--- src/rtl/signal_sequencer.sv ---
// Round-robin grant sequencer: each grant runs GREEN -> YELLOW -> ALLRED,
// with phase lengths set by parameters and timed by one shared down-counter.
module signal_sequencer #(
   parameter int GREEN_CYC  = 8,
   parameter int YELLOW_CYC = 2,
   parameter int RED_CYC    = 1
) (
   input  logic       CLK,
   input  logic       RST,
   input  logic       L,
   input  logic       T,
   input  logic       P,
   output logic       GL,
   output logic       GT,
   output logic       GP,
   output logic       Y,
   output logic       R,
   output logic [1:0] OWN,
   output logic       BUSY,
   output logic [1:0] o_dbg_state
);

   typedef enum logic [1:0] {
      ST_IDLE   = 2'd0,
      ST_GREEN  = 2'd1,
      ST_YELLOW = 2'd2,
      ST_ALLRED = 2'd3
   } state_t;

   localparam logic [7:0] G_LOAD = 8'(GREEN_CYC - 1);
   localparam logic [7:0] Y_LOAD = 8'(YELLOW_CYC - 1);
   localparam logic [7:0] R_LOAD = 8'(RED_CYC - 1);

   state_t     r_state, w_state_n;
   logic [7:0] r_cnt, w_cnt_n;
   logic [1:0] r_ptr, w_ptr_n;
   logic [1:0] w_win;
   logic       w_any;
   logic       w_gl, w_gt, w_gp, w_y, w_r, w_busy;
   logic [1:0] w_own;

   assign w_any       = L | T | P;
   assign o_dbg_state = r_state;

   // Search order starts just after the last owner (1=L, 2=T, 3=P).
   always_comb begin
      w_win = 2'd0;
      case (r_ptr)
         2'd1: begin
            if (T)      w_win = 2'd2;
            else if (P) w_win = 2'd3;
            else if (L) w_win = 2'd1;
         end
         2'd2: begin
            if (P)      w_win = 2'd3;
            else if (L) w_win = 2'd1;
            else if (T) w_win = 2'd2;
         end
         default: begin
            if (L)      w_win = 2'd1;
            else if (T) w_win = 2'd2;
            else if (P) w_win = 2'd3;
         end
      endcase
   end

   always_comb begin
      w_state_n = r_state;
      w_cnt_n   = r_cnt;
      w_ptr_n   = r_ptr;
      case (r_state)
         ST_IDLE: begin
            w_cnt_n = 8'd0;
            if (w_any) begin
               w_state_n = ST_GREEN;
               w_cnt_n   = G_LOAD;
               w_ptr_n   = w_win;
            end
         end
         ST_GREEN: begin
            if (r_cnt == 8'd0) begin
               w_state_n = ST_YELLOW;
               w_cnt_n   = Y_LOAD;
            end else begin
               w_cnt_n = r_cnt - 8'd1;
            end
         end
         ST_YELLOW: begin
            if (r_cnt == 8'd0) begin
               w_state_n = ST_ALLRED;
               w_cnt_n   = R_LOAD;
            end else begin
               w_cnt_n = r_cnt - 8'd1;
            end
         end
         ST_ALLRED: begin
            if (r_cnt == 8'd0) begin
               if (w_any) begin
                  w_state_n = ST_GREEN;
                  w_cnt_n   = G_LOAD;
                  w_ptr_n   = w_win;
               end else begin
                  w_state_n = ST_IDLE;
                  w_cnt_n   = 8'd0;
               end
            end else begin
               w_cnt_n = r_cnt - 8'd1;
            end
         end
         default: begin
            w_state_n = ST_IDLE;
            w_cnt_n   = 8'd0;
         end
      endcase
   end

   // Outputs are decoded from the next state so the registered copies line up with it.
   always_comb begin
      w_gl   = (w_state_n == ST_GREEN) && (w_ptr_n == 2'd1);
      w_gt   = (w_state_n == ST_GREEN) && (w_ptr_n == 2'd2);
      w_gp   = (w_state_n == ST_GREEN) && (w_ptr_n == 2'd3);
      w_y    = (w_state_n == ST_YELLOW);
      w_r    = (w_state_n == ST_IDLE) || (w_state_n == ST_ALLRED);
      w_own  = ((w_state_n == ST_GREEN) || (w_state_n == ST_YELLOW)) ? w_ptr_n : 2'd0;
      w_busy = (w_state_n != ST_IDLE);
   end

   always_ff @(posedge CLK or posedge RST) begin
      if (RST) begin
         r_state <= ST_IDLE;
         r_cnt   <= 8'd0;
         r_ptr   <= 2'd3;
         GL      <= 1'b0;
         GT      <= 1'b0;
         GP      <= 1'b0;
         Y       <= 1'b0;
         R       <= 1'b1;
         OWN     <= 2'd0;
         BUSY    <= 1'b0;
      end else begin
         r_state <= w_state_n;
         r_cnt   <= w_cnt_n;
         r_ptr   <= w_ptr_n;
         GL      <= w_gl;
         GT      <= w_gt;
         GP      <= w_gp;
         Y       <= w_y;
         R       <= w_r;
         OWN     <= w_own;
         BUSY    <= w_busy;
      end
   end

endmodule

--- config.mk ---
export PLATFORM = ihp-sg13g2
export DESIGN_NAME = signal_sequencer
export DESIGN_NICKNAME = d
export VERILOG_FILES = /design/src/rtl/signal_sequencer.sv
export SDC_FILE = /design/constraint.sdc
export NUM_CORES = 1
export LEC_CHECK = 0
export BUFFER_PORTS_ARGS = -buffer_cell sg13g2_buf_2
export CAP_MARGIN = 25
export CELL_PAD_IN_SITES_DETAIL_PLACEMENT = 1
export CELL_PAD_IN_SITES_GLOBAL_PLACEMENT = 1
export CORE_UTILIZATION = 48
export CTS_CLUSTER_DIAMETER = 120
export DETAILED_ROUTE_END_ITERATION = 16
export PLACE_DENSITY = 0.94
export SLEW_MARGIN = 20
export SYNTH_ARGS = -nofsm -noshare
export SYNTH_HDL_FRONTEND = slang
export SYNTH_SLANG_ARGS = --single-unit
--- constraint.sdc ---
create_clock -name CLK -period 3.2 [get_ports CLK]
set_input_delay 0.16 -clock CLK [delete_from_list [all_inputs] [get_ports CLK]]
set_output_delay 0.16 -clock CLK [all_outputs]
set_load 0.01 [all_outputs]
======== Yosys cells after proc, flatten, opt, wreduce, memory -nomap -nowiden ========
Index checks and enable logic that the tools add are counted.
operators by class
  add/subtract/negate cells ............... 1
  equality and inequality tests ........... 11
  mux-type cells .......................... 25
  bitwise logic cells ..................... 2
  reductions and logical operators ........ 9
operators with widths
  kind                                              count
  case mux 8 bit (4 select lines)                   1
  two-way mux 2 bit                                 15
  two-way mux 8 bit                                 3
  == test 2 bit, second input constant              7
  == test 2 x 1 -> 1 bit, second input constant     4
  zero test 8 bit                                   1
  case mux 2 bit (2 select lines)                   2
  case mux 2 bit (4 select lines)                   1
  subtractor 8 x 1 -> 8 bit, second input constant  1
  zero test 2 bit                                   2
  logical AND 1 bit                                 3
  two-way mux 3 bit                                 1
  logical OR 1 bit                                  2
  two-way mux 1 bit                                 2
  bitwise OR 1 bit                                  2
  nonzero test 2 bit                                1
storage, ports and cells
  register bits after elaboration ......... 20
  input port bits ......................... 5
  output and inout bits ................... 10
  logic and storage cells ................. 58

======== Longest topological paths before layout ========
Gate-level depths: netlist of run 1.
  depth in word-level cells ............... 9
  gate-level depth with buffers ........... 7
  gate-level depth less buffers ........... 6

======== Worst setup path before layout of run 1 ========
No wires, ideal clock.
  path type ............................... register -> register
  start point ............................. register r_cnt[0]
  end point ............................... register GT
  library setup time ...................... 0.125 ns
  arrival time ............................ 1.005 ns
  required time ........................... 3.075 ns
  setup slack ............................. 2.070 ns
  stages on the path, launching flop included .. 6
  path buffers ............................ 0
  period minus slack after synthesis ...... 1.130 ns
  path through ............................ dfrbpq_1 > nor4_2 > nand4_1 > a221oi_1 > nor2_1 > nor3_2
on the way
  longest elaborated chain between the ends .. 5
  elaborated cells between the ends (all ways) .. 10
  those cells by class .................... eq/ne (2); mux (6); reduce/logical (2)
RTL lines
  element                                                                                    RTL line    source
  start: declaration                                                                         35          logic [7:0] r_cnt, w_cnt_n;
  start signal: assignment                                                                   142         r_cnt <= w_cnt_n;
  zero test 8 bit *                                                                          81, 89, 97
  two-way mux 2 bit (on tied branches)                                                       97, 81, 89
  case mux 2 bit (4 select lines) / case mux 2 bit (2 select lines) (equally long branches)  71          case (r_state)
  == test 2 x 1 -> 1 bit / == test 2 bit (equally long branches)                             120         w_gt = (w_state_n == ST_GREEN) && (w_ptr_n == 2'd2);
  logical AND 1 bit *                                                                        120
  named net w_gt                                                                             39          logic w_gl, w_gt, w_gp, w_y, w_r, w_busy;
  end signal: assignment                                                                     145         GT <= w_gt;
  end: declaration                                                                           14          output logic GT,
The timed path passes the listed nets; every way through them passes the cells marked *.

======== Worst setup path after layout of run 1 ========
Ends and elaborated chain as after synthesis.

==> summary.md, run 1 <==
| Metric | Value |
|---|---|
| Actual slew at the worst max-slew pin | `roughly 0.36 ns` |
| CTS HTree Levels | `2` |
| Crit path kind | `reg -> reg` |
| CP max FO | `5` |
| Post CTS Setup Buffer Count | `0` |
| Fin nets | `~150` |
| CP max stage cell | `nor4_2` |
| Status | `finished clean` |
| Vias in the first global route | `between 900 and 1000` |
| Metal3 routed WL | `about 1400 um` |
| CTS tree | `done` |
| First-pass GRT wire length | `6040 um` |
| Crit path max-delay family | `simple AND/OR/NAND/NOR gates` |
| Initial core utilization | `0.503` |
| Maximum vdd drop | `between 2 and 2.5 mV` |
| Drt drc | `0` |
| Initial antenna violation count | `0` |
| Die ar. | `about 9600 um^2` |
| RSZ-0062 raised after global routing | `no` |
| Final WL | `~3600 um` |
| CP peak stage delay | `between 0.2 and 0.3 ns` |
| Die W | `roughly 98 um` |
| Lkg Pwr | `approximately 98 nW` |
| Core ar. | `~3800 um^2` |
| WL per Instance | `roughly 26 um` |
| Final setup vio count | `0` |
| Netlist cell types | `25` |
| Avg Cell Area, Syn | `~16 um^2` |
| WHS | `about 0.27 ns` |
| Die Y | `between 90 and 100 um` |
| Top cells by count, synth | `20 x dfrbpq_1, 14 x nor2_1, 10 x inv_1` |
| Skew final | `about 0.008 ns` |
| Hold Vio Cnt, Final | `0` |
| Placed Instances | `between 100 and 150` |
| #FFs+latches synth | `20` |
| Routed length on Metal2 | `about 2100 um` |
| Max_slew headroom | `0.855` |
| F_max | `between 700 and 800 MHz` |
| Yosys warning count | `1` |
| Hold Path Class | `in -> reg` |
| Synth Cell Area | `1900 um^2` |
| Post-synthesis instance total | `about 120` |
| # hold bufs at CTS | `0` |
| Top cells by area, synth | `dfrbpq_1 52%, nor2_1 5.4%, a21oi_1 4.3%` |
| WP data required | `about 3.3 ns` |
| Vias per inst | `6.59` |
| Max-fanout violation count | `0` |
| Pwr Density | `432 nW/um^2` |
| Clock latency on the worst-skew pair | `between 0.15 and 0.2 ns` |
| Crit path arrival time | `between 1 and 1.5 ns` |
| Site Rows | `16` |
| Fraction of the cycle the final worst path needs | `0.421` |
| Max-cap violations | `0` |
| Number of CTS-inserted buffers | `5` |
| GP Congestion | `between 0.4 and 0.5` |
| Non-Filler Instances | `140` |
| Clock transition time at the flip-flop clock pins of the worst setup and hold paths | `roughly 0.060 ns` |
| Post-CTS Resized | `0` |
| Register area share after synthesis | `0.516` |
| Min Tclk post-route | `between 1 and 1.5 ns` |
| Clock Tree Buf Depth | `2` |
| Yosys top cell area share | `0.516` |
| Crit-path cells | `nor4_2 -> nand4_1 -> a221oi_1 -> nor2_1 -> nor3_2` |
| Fillcell total | `about 260` |
| Reg2reg path depth | `5` |
| Port-buffer cells | `14` |
| Largest net degree at the start of global routing | `9` |
| Worst path bufs/invs | `0` |
| Metal4 WL | `between 100 and 150 um` |
| Final HPWL DP | `2880 um` |
| Tapcell count | `0` |
| Crit start category | `register` |
| CTS root buffer | `buf_2` |
| Number of diodes | `0` |
| Pre-antenna DRT Iters | `4` |
| Cell count of the worst hold path | `3` |
| DR iter-0 viols | `100` |
| Syn-to-layout area delta | `10.6%` |
| CP Capture Type | `register` |
| Final Total Pwr | `~910 uW` |
| Routed Antenna Nets | `0` |
| GRT overflow | `0` |
| Final setup TNS | `0 ns` |
| GRT Util Overall | `0.0597` |
| Fin. max-slew vios | `0` |
| # IOs | `15` |
| Most common cell in the netlist | `dfrbpq_1` |
| Highest Signal Layer | `Metal4` |
| Clock sink count | `20` |
| Critical Path Stages | `5` |
| Vias post-DR | `just over 900` |
| Post-synth top area cell | `dfrbpq_1` |
| Syn nets | `approximately 120` |
| Post-synth top flop | `dfrbpq_1` |
| Layout cell share with drive strength beyond 1 | `0.164` |
[registers in the layout (all words and copies together) (netlist names)]
register     cells
BUSY             1
GL               1
GP               1
GT               1
OWN              2
R                1
Y                1
o_dbg_state      2
r_cnt            8
r_ptr            2
[report_power, final]
| part | switching, mW | total, mW | internal (mW) |
|---|---|---|---|
| registers | 0.0536 | 0.525 | 0.472 |
| logic | 0.168 | 0.299 | 0.131 |
| clock network | 0.0512 | 0.0823 | 0.0311 |
| total | 0.273 | 0.907 | 0.633 |
[routing by layer]
metal   GRT usage  vias up
Metal1          -      474
Metal5          0        -
Metal3     0.0812       24
Metal4    0.00314        0
Metal2      0.166      424
[final cells by class]
type	count	area (um^2)	area share
inverters	10	54.4	0.0259
flip-flops and latches	20	980	0.467
clock buffers	5	45.4	0.0216
repair buffers	21	178	0.0847
multi-input cells	84	842	0.401
[final timing paths]
path,slack (ns),from,endpoint
setup / recovery,1.85,r_cnt[0],GT
hold / removal,0.27,P,BUSY
setup reg to reg,1.85,r_cnt[0],GT
hold reg to reg,0.31,r_cnt[7],r_cnt[7]
max in group asynchronous,2.35,RST,R
min in group asynchronous,0.34,RST,r_cnt[3]
[cells in the final DEF, fill, tap and decap left out]
cell      count
nand4_1       3
nand2_2       1
or3_1         2
inv_1        10
or2_1         1
a21o_1        2
and2_1        3
dfrbpq_1     20
nor4_1        1
a21oi_1       9
a22oi_1       4
nor3_2        1
nand2_1       9
nor2b_1       2
nand2b_1      5
nor2_1       14
xor2_1        2
nor4_2        2
and4_1        1
nand3b_1      1
nor3_1        7
xnor2_1       2
o21ai_1       7
buf_2        19
a221oi_1      5
buf_1         7
[through the flow]
step,util,cell area (um^2),setup WS [ns]
floorplan,-,1900,2.07
global placement,0.544,2050,1.88
detailed placement,0.544,2050,1.87
CTS,0.556,2100,1.84
global route,0.556,2100,1.71
finish,0.556,2100,1.85
[worst reg2reg max path: stages (launching register included)]
cell	delay (ns)
dfrbpq_1	0.23
nor4_2	0.29
nand4_1	0.22
a221oi_1	0.27
nor2_1	0.11
nor3_2	0.10
[cell families after synthesis]
| family | count (synthesis) | share of synthesized area |
|---|---|---|
| buffers and inverters | 13 | 0.0402 |
| and+or+nand+nor | 53 | 0.262 |
| xor gates and xnor gates | 4 | 0.0306 |
| AOI/OAI and AO/OA | 27 | 0.151 |
| DFF | 20 | 0.516 |
No activity file was read; power rests on OpenSTA's default activity.
==> run 2: changes to the inputs <==
- CORE_UTILIZATION: 48 -> 45
- PLACE_DENSITY: 0.94 -> 0.89
- clock period: 3.2 -> 1.39 ns (I/O delays scaled with it)
==> run 2 against run 1 <==
Count of clock-buffer cells in the layout unchanged. Non-clock buffer count increased by 3. Sequential cell count unchanged. Utilization decreased by 1.1 points. Via count increased by 4.0%. Critical path type unchanged. Highest routed layer unchanged.
==> summary.md, run 2 (synthesized netlist as in run 1, its figures left out) <==
| Metric | Value |
|---|---|
| CP peak stage delay | `0.25 ns (was 0.29 ns)` |
| Vias in the first global route | `925 (was 948)` |
| CTS tree | `done (unchanged)` |
| FF/Latch Area | `980 um^2 (unchanged)` |
| Grt Metal2 use | `0.159 (was 0.166)` |
| Drt drc | `0 (unchanged)` |
| Reg-to-reg endpoint | `GT (unchanged)` |
| CP Capture Type | `register (unchanged)` |
| Hold Vio Cnt, Final | `0 (unchanged)` |
| Syn-to-layout area delta | `11.8% (was 10.6%)` |
| R2r startpoint | `r_cnt[4] (was r_cnt[0])` |
| Final setup TNS | `0 ns (unchanged)` |
| Die ar. | `9990 um^2 (was 9580 um^2)` |
| Worst path bufs/invs | `1 (was 0)` |
| Status | `finished clean (unchanged)` |
| Fin nets | `150 (was 147)` |
| Die W | `99.9 um (was 97.9 um)` |
| Max_slew headroom | `0.911 (was 0.855)` |
| # IOs | `15 (unchanged)` |
| Tapcell count | `0 (unchanged)` |
| Crit path arrival time | `1.33 ns (was 1.41 ns)` |
| Largest net degree at the start of global routing | `9 (unchanged)` |
| Clock transition time at the flip-flop clock pins of the worst setup and hold paths | `0.06 ns (about the same)` |
| Hold Path Class | `in -> async (was in -> reg)` |
| Final setup vio count | `0 (unchanged)` |
| Initial core utilization | `0.488 (was 0.503)` |
| Layout cell share with drive strength beyond 1 | `0.161 (was 0.164)` |
| Largest Register | `r_cnt (unchanged)` |
| Min Tclk post-route | `1.26 ns (was 1.35 ns)` |
| Port-buffer cells | `14 (unchanged)` |
| Maximum vdd drop | `5.69 mV (was 2.33 mV)` |
| Crit-path cells | `nor4_2 -> nand4_1 -> buf_1 -> a221oi_1 -> nor2_1 -> nor3_2 (was nor4_2 -> nand4_1 -> a221oi_1 -> nor2_1 -> nor3_2)` |
| Pre-antenna DRT Iters | `4 (unchanged)` |
| Skew final | `0.00559 ns (was 0.00800 ns)` |
| First-pass GRT wire length | `5800 um (was 6040 um)` |
| GRT Util Overall | `0.0554 (was 0.0597)` |
| Clock Tree Buf Depth | `2 (unchanged)` |
| GP Congestion | `0.479 (was 0.458)` |
| Flop2flop setup slack | `0.13 ns (was 1.85 ns)` |
| RSZ-0062 raised after global routing | `no (unchanged)` |
| CP max stage cell | `nor4_2 (unchanged)` |
| DP Worst Slack | `0.148 ns (was 1.87 ns)` |
| Lkg Pwr | `106 nW (was 97.7 nW)` |
| Number of diodes | `0 (unchanged)` |
| Critical Path Stages | `6 (was 5)` |
| Actual slew at the worst max-slew pin | `0.224 ns (was 0.364 ns)` |
| Max reg flops | `8 (unchanged)` |
| Multi-input logic area | `842 um^2 (unchanged)` |
| Most frequent cells in the layout | `20 x dfrbpq_1, 19 x buf_2, 14 x nor2_1, 10 x inv_1, 10 x buf_1 (was 20 x dfrbpq_1, 19 x buf_2, 14 x nor2_1, 10 x inv_1)` |
| Crit path max-delay family | `simple AND/OR/NAND/NOR gates (unchanged)` |
| Vias post-DR | `959 (was 922)` |
| Fin. max-slew vios | `0 (unchanged)` |
| Vias per inst | `6.71 (was 6.59)` |
| GRT overflow | `0 (unchanged)` |
| Die Y | `99.9 um (was 97.9 um)` |
| F_max | `791 MHz (was 743 MHz)` |
| Pwr Density | `986 nW/um^2 (was 432 nW/um^2)` |
| CP max FO | `4 (was 5)` |
| Final Total Pwr | `2.09 mW (was 907 uW)` |
| Reg2reg path depth | `6 (was 5)` |
| CTS root buffer | `buf_2 (unchanged)` |
| Crit start category | `register (unchanged)` |
| Fillcell total | `269 (was 261)` |
| GRT Metal4 Usage | `0 (was 0.00314)` |
| Core ar. | `3890 um^2 (was 3770 um^2)` |
| CTS HTree Levels | `2 (unchanged)` |
| Final WL | `3580 um (was 3640 um)` |
| DR iter-0 viols | `103 (was 100)` |
| Clock sink count | `20 (unchanged)` |
| GR Layer Usage Metal3 | `0.0734 (was 0.0812)` |
| Site Rows | `16 (unchanged)` |
| Fraction of the cycle the final worst path needs | `0.910 (was 0.421)` |
| Number of CTS-inserted buffers | `5 (unchanged)` |
| Max-cap violations | `0 (unchanged)` |
| Layer with the highest usage | `Metal2 (unchanged)` |
| Clock latency on the worst-skew pair | `0.19 ns (about the same)` |
| Final worst slack | `0.126 ns (was 1.85 ns)` |
| WP data required | `1.46 ns (was 3.26 ns)` |
| Placed cell areas | `2070 um^2 (was 2050 um^2)` |
| Fin area | `2120 um^2 (was 2100 um^2)` |
| Most common cell after layout, fill and taps aside | `dfrbpq_1 (unchanged)` |
| Initial antenna violation count | `0 (unchanged)` |
| WL per Instance | `25.0 um (was 26.0 um)` |
| Crit path kind | `reg -> reg (unchanged)` |
| Routed Antenna Nets | `0 (unchanged)` |
| Final HPWL DP | `2900 um (was 2880 um)` |
| Max-fanout violation count | `0 (unchanged)` |
-- run 2: changes by cell type in the layout (fill, tap and decap cells not counted), sizes merged --
cell	change
buf	+3
-- run 2: timing repair --
item	in CTS	in global routing
gates resized for setup	0	0
setup buffers	0	1
endpoints found under the hold margin	0	0
hold buffers	0	0
setup endpoints to repair	0	2
-- run 2: area by class of cell --
class                      count  share of cell area
timing repair buffer          24              0.0941
sequential                    20               0.462
inverter                      10              0.0257
clock buffer                   5              0.0214
multi-input combinational     84               0.397
-- run 2: power breakdown --
group,switching (mW),internal (mW)
clock network,0.114,0.0715
registers,0.120,1.09
logic,0.395,0.304
-- run 2: worst register-to-register path, delay by kind of cell, from the launching register on --
family                 cells  stage delay [ns]
AND/OR/NAND/NOR            4             0.59
flip-flops                 1             0.23
AO/OA/AOI/OAI              1             0.22
buffers and inverters      1             0.12
-- run 2: worst max path at each step --
stage | to | slack [ns] | startpoint
floorplan | GT | 0.26 | r_cnt[0]
global placement | GP | 0.22 | r_cnt[4]
detailed placement | GT | 0.15 | r_cnt[4]
CTS | GT | 0.13 | r_cnt[4]
global route | GT | 0.002 | r_cnt[4]
finish | GT | 0.13 | r_cnt[4]
-- run 2: metrics by stage --
step / std cells / utilization / hold WS (ns)
after floorplan: 117 / - / 0.216
after global placement: 137 / 0.532 / 0.280
after detailed placement: 137 / 0.532 / 0.300
after CTS: 142 / 0.543 / 0.206
after global routing: 143 / 0.545 / 0.210
final: 143 / 0.545 / 0.211
-- run 2: metal layers --
| metal | wire length (um) | vias up |
|---|---|---|
| Metal4 | 237 | 0 |
| Metal5 | 0 | - |
| Metal1 | - | 481 |
| Metal2 | 2040 | 438 |
| Metal3 | 1300 | 40 |
==> run 3: changes to the inputs <==
- CORE_UTILIZATION: 45 -> 40
- PLACE_DENSITY: 0.89 -> 0.84
- clock period: 1.39 -> 1.1 ns (I/O delays scaled with it)
==> run 3 against run 2 <==
The run now ends with setup timing unresolved. Wire length grew 17%. Die area rose by 8.0%. Clock skew up 0.0070 ns. Critical path depth grew 1. Final cell count is 16% higher. Power rose by 37%. Combinational power up 62%. Register-to-register slack worse by 0.18 ns. Design area up 11%. Sequential cell count did not move. Critical endpoint is now OWN[0]. Highest routed layer is now Metal5.
==> summary.md, run 3 (synthesized netlist as in run 1, its figures left out) <==
| Metric | Value |
|---|---|
| Status | `finished with violations (was finished clean)` |
| Failing checks | `setup timing` |
| Largest net degree at the start of global routing | `9 (unchanged)` |
| Worst path bufs/invs | `3 (was 1)` |
| Site Rows | `17 (was 16)` |
| DR iter-0 viols | `86 (was 103)` |
| CTS tree | `done (unchanged)` |
| Drt drc | `0 (unchanged)` |
| Sw Share | `0.313 (was 0.301)` |
| Hold Vio Cnt, Final | `0 (unchanged)` |
| CTS HTree Levels | `2 (unchanged)` |
| Skew final | `0.0126 ns (was 0.00559 ns)` |
| Vias per inst | `6.05 (was 6.71)` |
| Vias post-DR | `1004 (was 959)` |
| CP max stage cell | `dfrbpq_2 (was nor4_2)` |
| Cell internal pwr | `1.97 mW (was 1.46 mW)` |
| Clock transition time at the flip-flop clock pins of the worst setup and hold paths | `0.07 ns (was 0.06 ns)` |
| Clock sink count | `20 (unchanged)` |
| WP data required | `1.18 ns (was 1.46 ns)` |
| Final setup vio count | `4 (was 0)` |
| Fin area | `2350 um^2 (was 2120 um^2)` |
| RSZ-0062 raised after global routing | `yes (was no)` |
| Seq pwr share | `0.523 (was 0.577)` |
| Die W | `104 um (was 99.9 um)` |
| Reg2reg path depth | `7 (was 6)` |
| Crit path arrival time | `1.23 ns (was 1.33 ns)` |
| # hold bufs at CTS | `0 (unchanged)` |
| Fin nets | `173 (was 150)` |
| Max_slew headroom | `0.905 (was 0.911)` |
| Core ar. | `4380 um^2 (was 3890 um^2)` |
| Die ar. | `10800 um^2 (was 9990 um^2)` |
| CP max FO | `6 (was 4)` |
| CP peak stage delay | `0.20 ns (was 0.25 ns)` |
| Maximum vdd drop | `8.34 mV (was 5.69 mV)` |
| Initial antenna violation count | `0 (unchanged)` |
| Tapcell count | `0 (unchanged)` |
| Final worst slack | `-0.0589 ns (was 0.126 ns)` |
| Final WL | `4200 um (was 3580 um)` |
| Non-Filler Instances | `166 (was 143)` |
| Routed Antenna Nets | `0 (unchanged)` |
| Net switching power | `898 uW (was 628 uW)` |
| Pwr Density | `1220 nW/um^2 (was 986 nW/um^2)` |
| Max-fanout violation count | `0 (unchanged)` |
| Clock latency on the worst-skew pair | `0.20 ns (was 0.19 ns)` |
| CTS root buffer | `buf_2 (unchanged)` |
| Reg-to-reg endpoint | `OWN[0] (was GT)` |
| Fin. max-slew vios | `0 (unchanged)` |
| Lkg Pwr | `119 nW (was 106 nW)` |
| Comb pwr share | `0.393 (was 0.334)` |
| GRT Util Overall | `0.0575 (was 0.0554)` |
| Placed Instances | `149 (was 137)` |
| Placed cell areas | `2160 um^2 (was 2070 um^2)` |
| Max-cap violations | `0 (unchanged)` |
| Actual slew at the worst max-slew pin | `0.238 ns (was 0.224 ns)` |
| Flop2flop setup slack | `-0.06 ns (was 0.13 ns)` |
| Largest Register | `r_cnt (unchanged)` |
| GRT overflow | `0 (unchanged)` |
| WL per Instance | `25.3 um (was 25.0 um)` |
| Final HPWL DP | `3240 um (was 2900 um)` |
| GP Congestion | `0.466 (was 0.479)` |
| Die Y | `104 um (was 99.9 um)` |
| Fillcell total | `324 (was 269)` |
| Crit start category | `register (unchanged)` |
| Most common cell after layout, fill and taps aside | `buf_1 (was dfrbpq_1)` |
| Max reg flops | `8 (unchanged)` |
| Layout cell share with drive strength beyond 1 | `0.235 (was 0.161)` |
| Syn-to-layout area delta | `23.7% (was 11.8%)` |
| Fraction of the cycle the final worst path needs | `1.05 (was 0.910)` |
| Final core area utilization | `0.536 (was 0.545)` |
| Crit path max-delay family | `buffers and inverters (was simple AND/OR/NAND/NOR gates)` |
| Final setup TNS | `-0.0933 ns (was 0 ns)` |
| F_max | `863 MHz (was 791 MHz)` |
| Pre-antenna DRT Iters | `4 (unchanged)` |
| Crit path kind | `reg -> reg (unchanged)` |
| Crit-path cells | `nor4_2 -> buf_2 -> buf_1 -> nand2_2 -> buf_8 -> a221oi_1 -> a21oi_1 (was nor4_2 -> nand4_1 -> buf_1 -> a221oi_1 -> nor2_1 -> nor3_2)` |
| Min Tclk post-route | `1.16 ns (was 1.26 ns)` |
| Port-buffer cells | `14 (unchanged)` |
| R2r startpoint | `r_cnt[1] (was r_cnt[4])` |
| Number of CTS-inserted buffers | `5 (unchanged)` |
| Final Total Pwr | `2.87 mW (was 2.09 mW)` |
| Clock share of power | `0.085 (was 0.089)` |
| Initial core utilization | `0.433 (was 0.488)` |
| Hold Path Class | `in -> async (unchanged)` |
| Clock Tree Buf Depth | `2 (unchanged)` |
| CP Capture Type | `register (unchanged)` |
| Most frequent cells in the layout | `29 x buf_1, 22 x buf_2, 16 x dfrbpq_1, 12 x nor2_1 (was 20 x dfrbpq_1, 19 x buf_2, 14 x nor2_1, 10 x inv_1, 10 x buf_1)` |
| # IOs | `15 (unchanged)` |
| Number of diodes | `0 (unchanged)` |
| First-pass GRT wire length | `6570 um (was 5800 um)` |
| Vias in the first global route | `1011 (was 925)` |
## run 3: worst max path at each step
stage	start	endpoint	slack (ns)	cells past startpoint
detailed placement	r_cnt[3]	GL	-0.09	7
floorplan	r_cnt[1]	GT	0.01	5
global placement	r_cnt[3]	GL	0.003	7
CTS	r_cnt[1]	GT	-0.02	6
global route	r_cnt[1]	OWN[0]	-0.12	7
finish	r_cnt[1]	OWN[0]	-0.06	7
## run 3: layout make-up
| type | instances | area [um^2] | area share |
|---|---|---|---|
| flip-flops and latches | 20 | 987 | 0.420 |
| multi-input cells | 84 | 871 | 0.371 |
| inverters | 10 | 56.2 | 0.0240 |
| clock buffers | 5 | 45.4 | 0.0193 |
| repair buffers | 47 | 388 | 0.165 |
## run 3: power by group through the flow
stage | logic, mW | clock network [mW] | registers [mW]
after detailed placement | 1.00 | 0 | 1.51
final | 1.13 | 0.242 | 1.50
after global routing | 1.26 | 0.278 | 1.52
after CTS | 1.06 | 0.252 | 1.50
after floorplan | 0.591 | 0 | 1.53
after global placement | 0.931 | 0 | 1.50
## run 3: what timing repair did
item,4_1_cts,5_1_grt
setup buffers,4,8
gates resized for setup,9,8
pin swaps,6,10
endpoints found under the setup margin,9,14
## run 3: routing by layer
metal   vias to the layer above  wire [um]  track usage
Metal1                      527          -            -
Metal4                        2        194            0
Metal5                        -         17            0
Metal2                      438       2490        0.165
Metal3                       37       1500       0.0767
## run 3: per-stage QoR
stage                     hold WS (ns)  worst slack, ns
final                            0.179          -0.0589
after floorplan                  0.202           0.0143
after CTS                        0.169          -0.0218
after global placement           0.282          0.00323
after global routing             0.178           -0.124
after detailed placement         0.285          -0.0897
## run 3: worst register-to-register path, stage by stage (launching register included)
cell	delay, ns
dfrbpq_2	0.20
nor4_2	0.17
buf_2	0.14
buf_1	0.09
nand2_2	0.09
buf_8	0.10
a221oi_1	0.18
a21oi_1	0.08
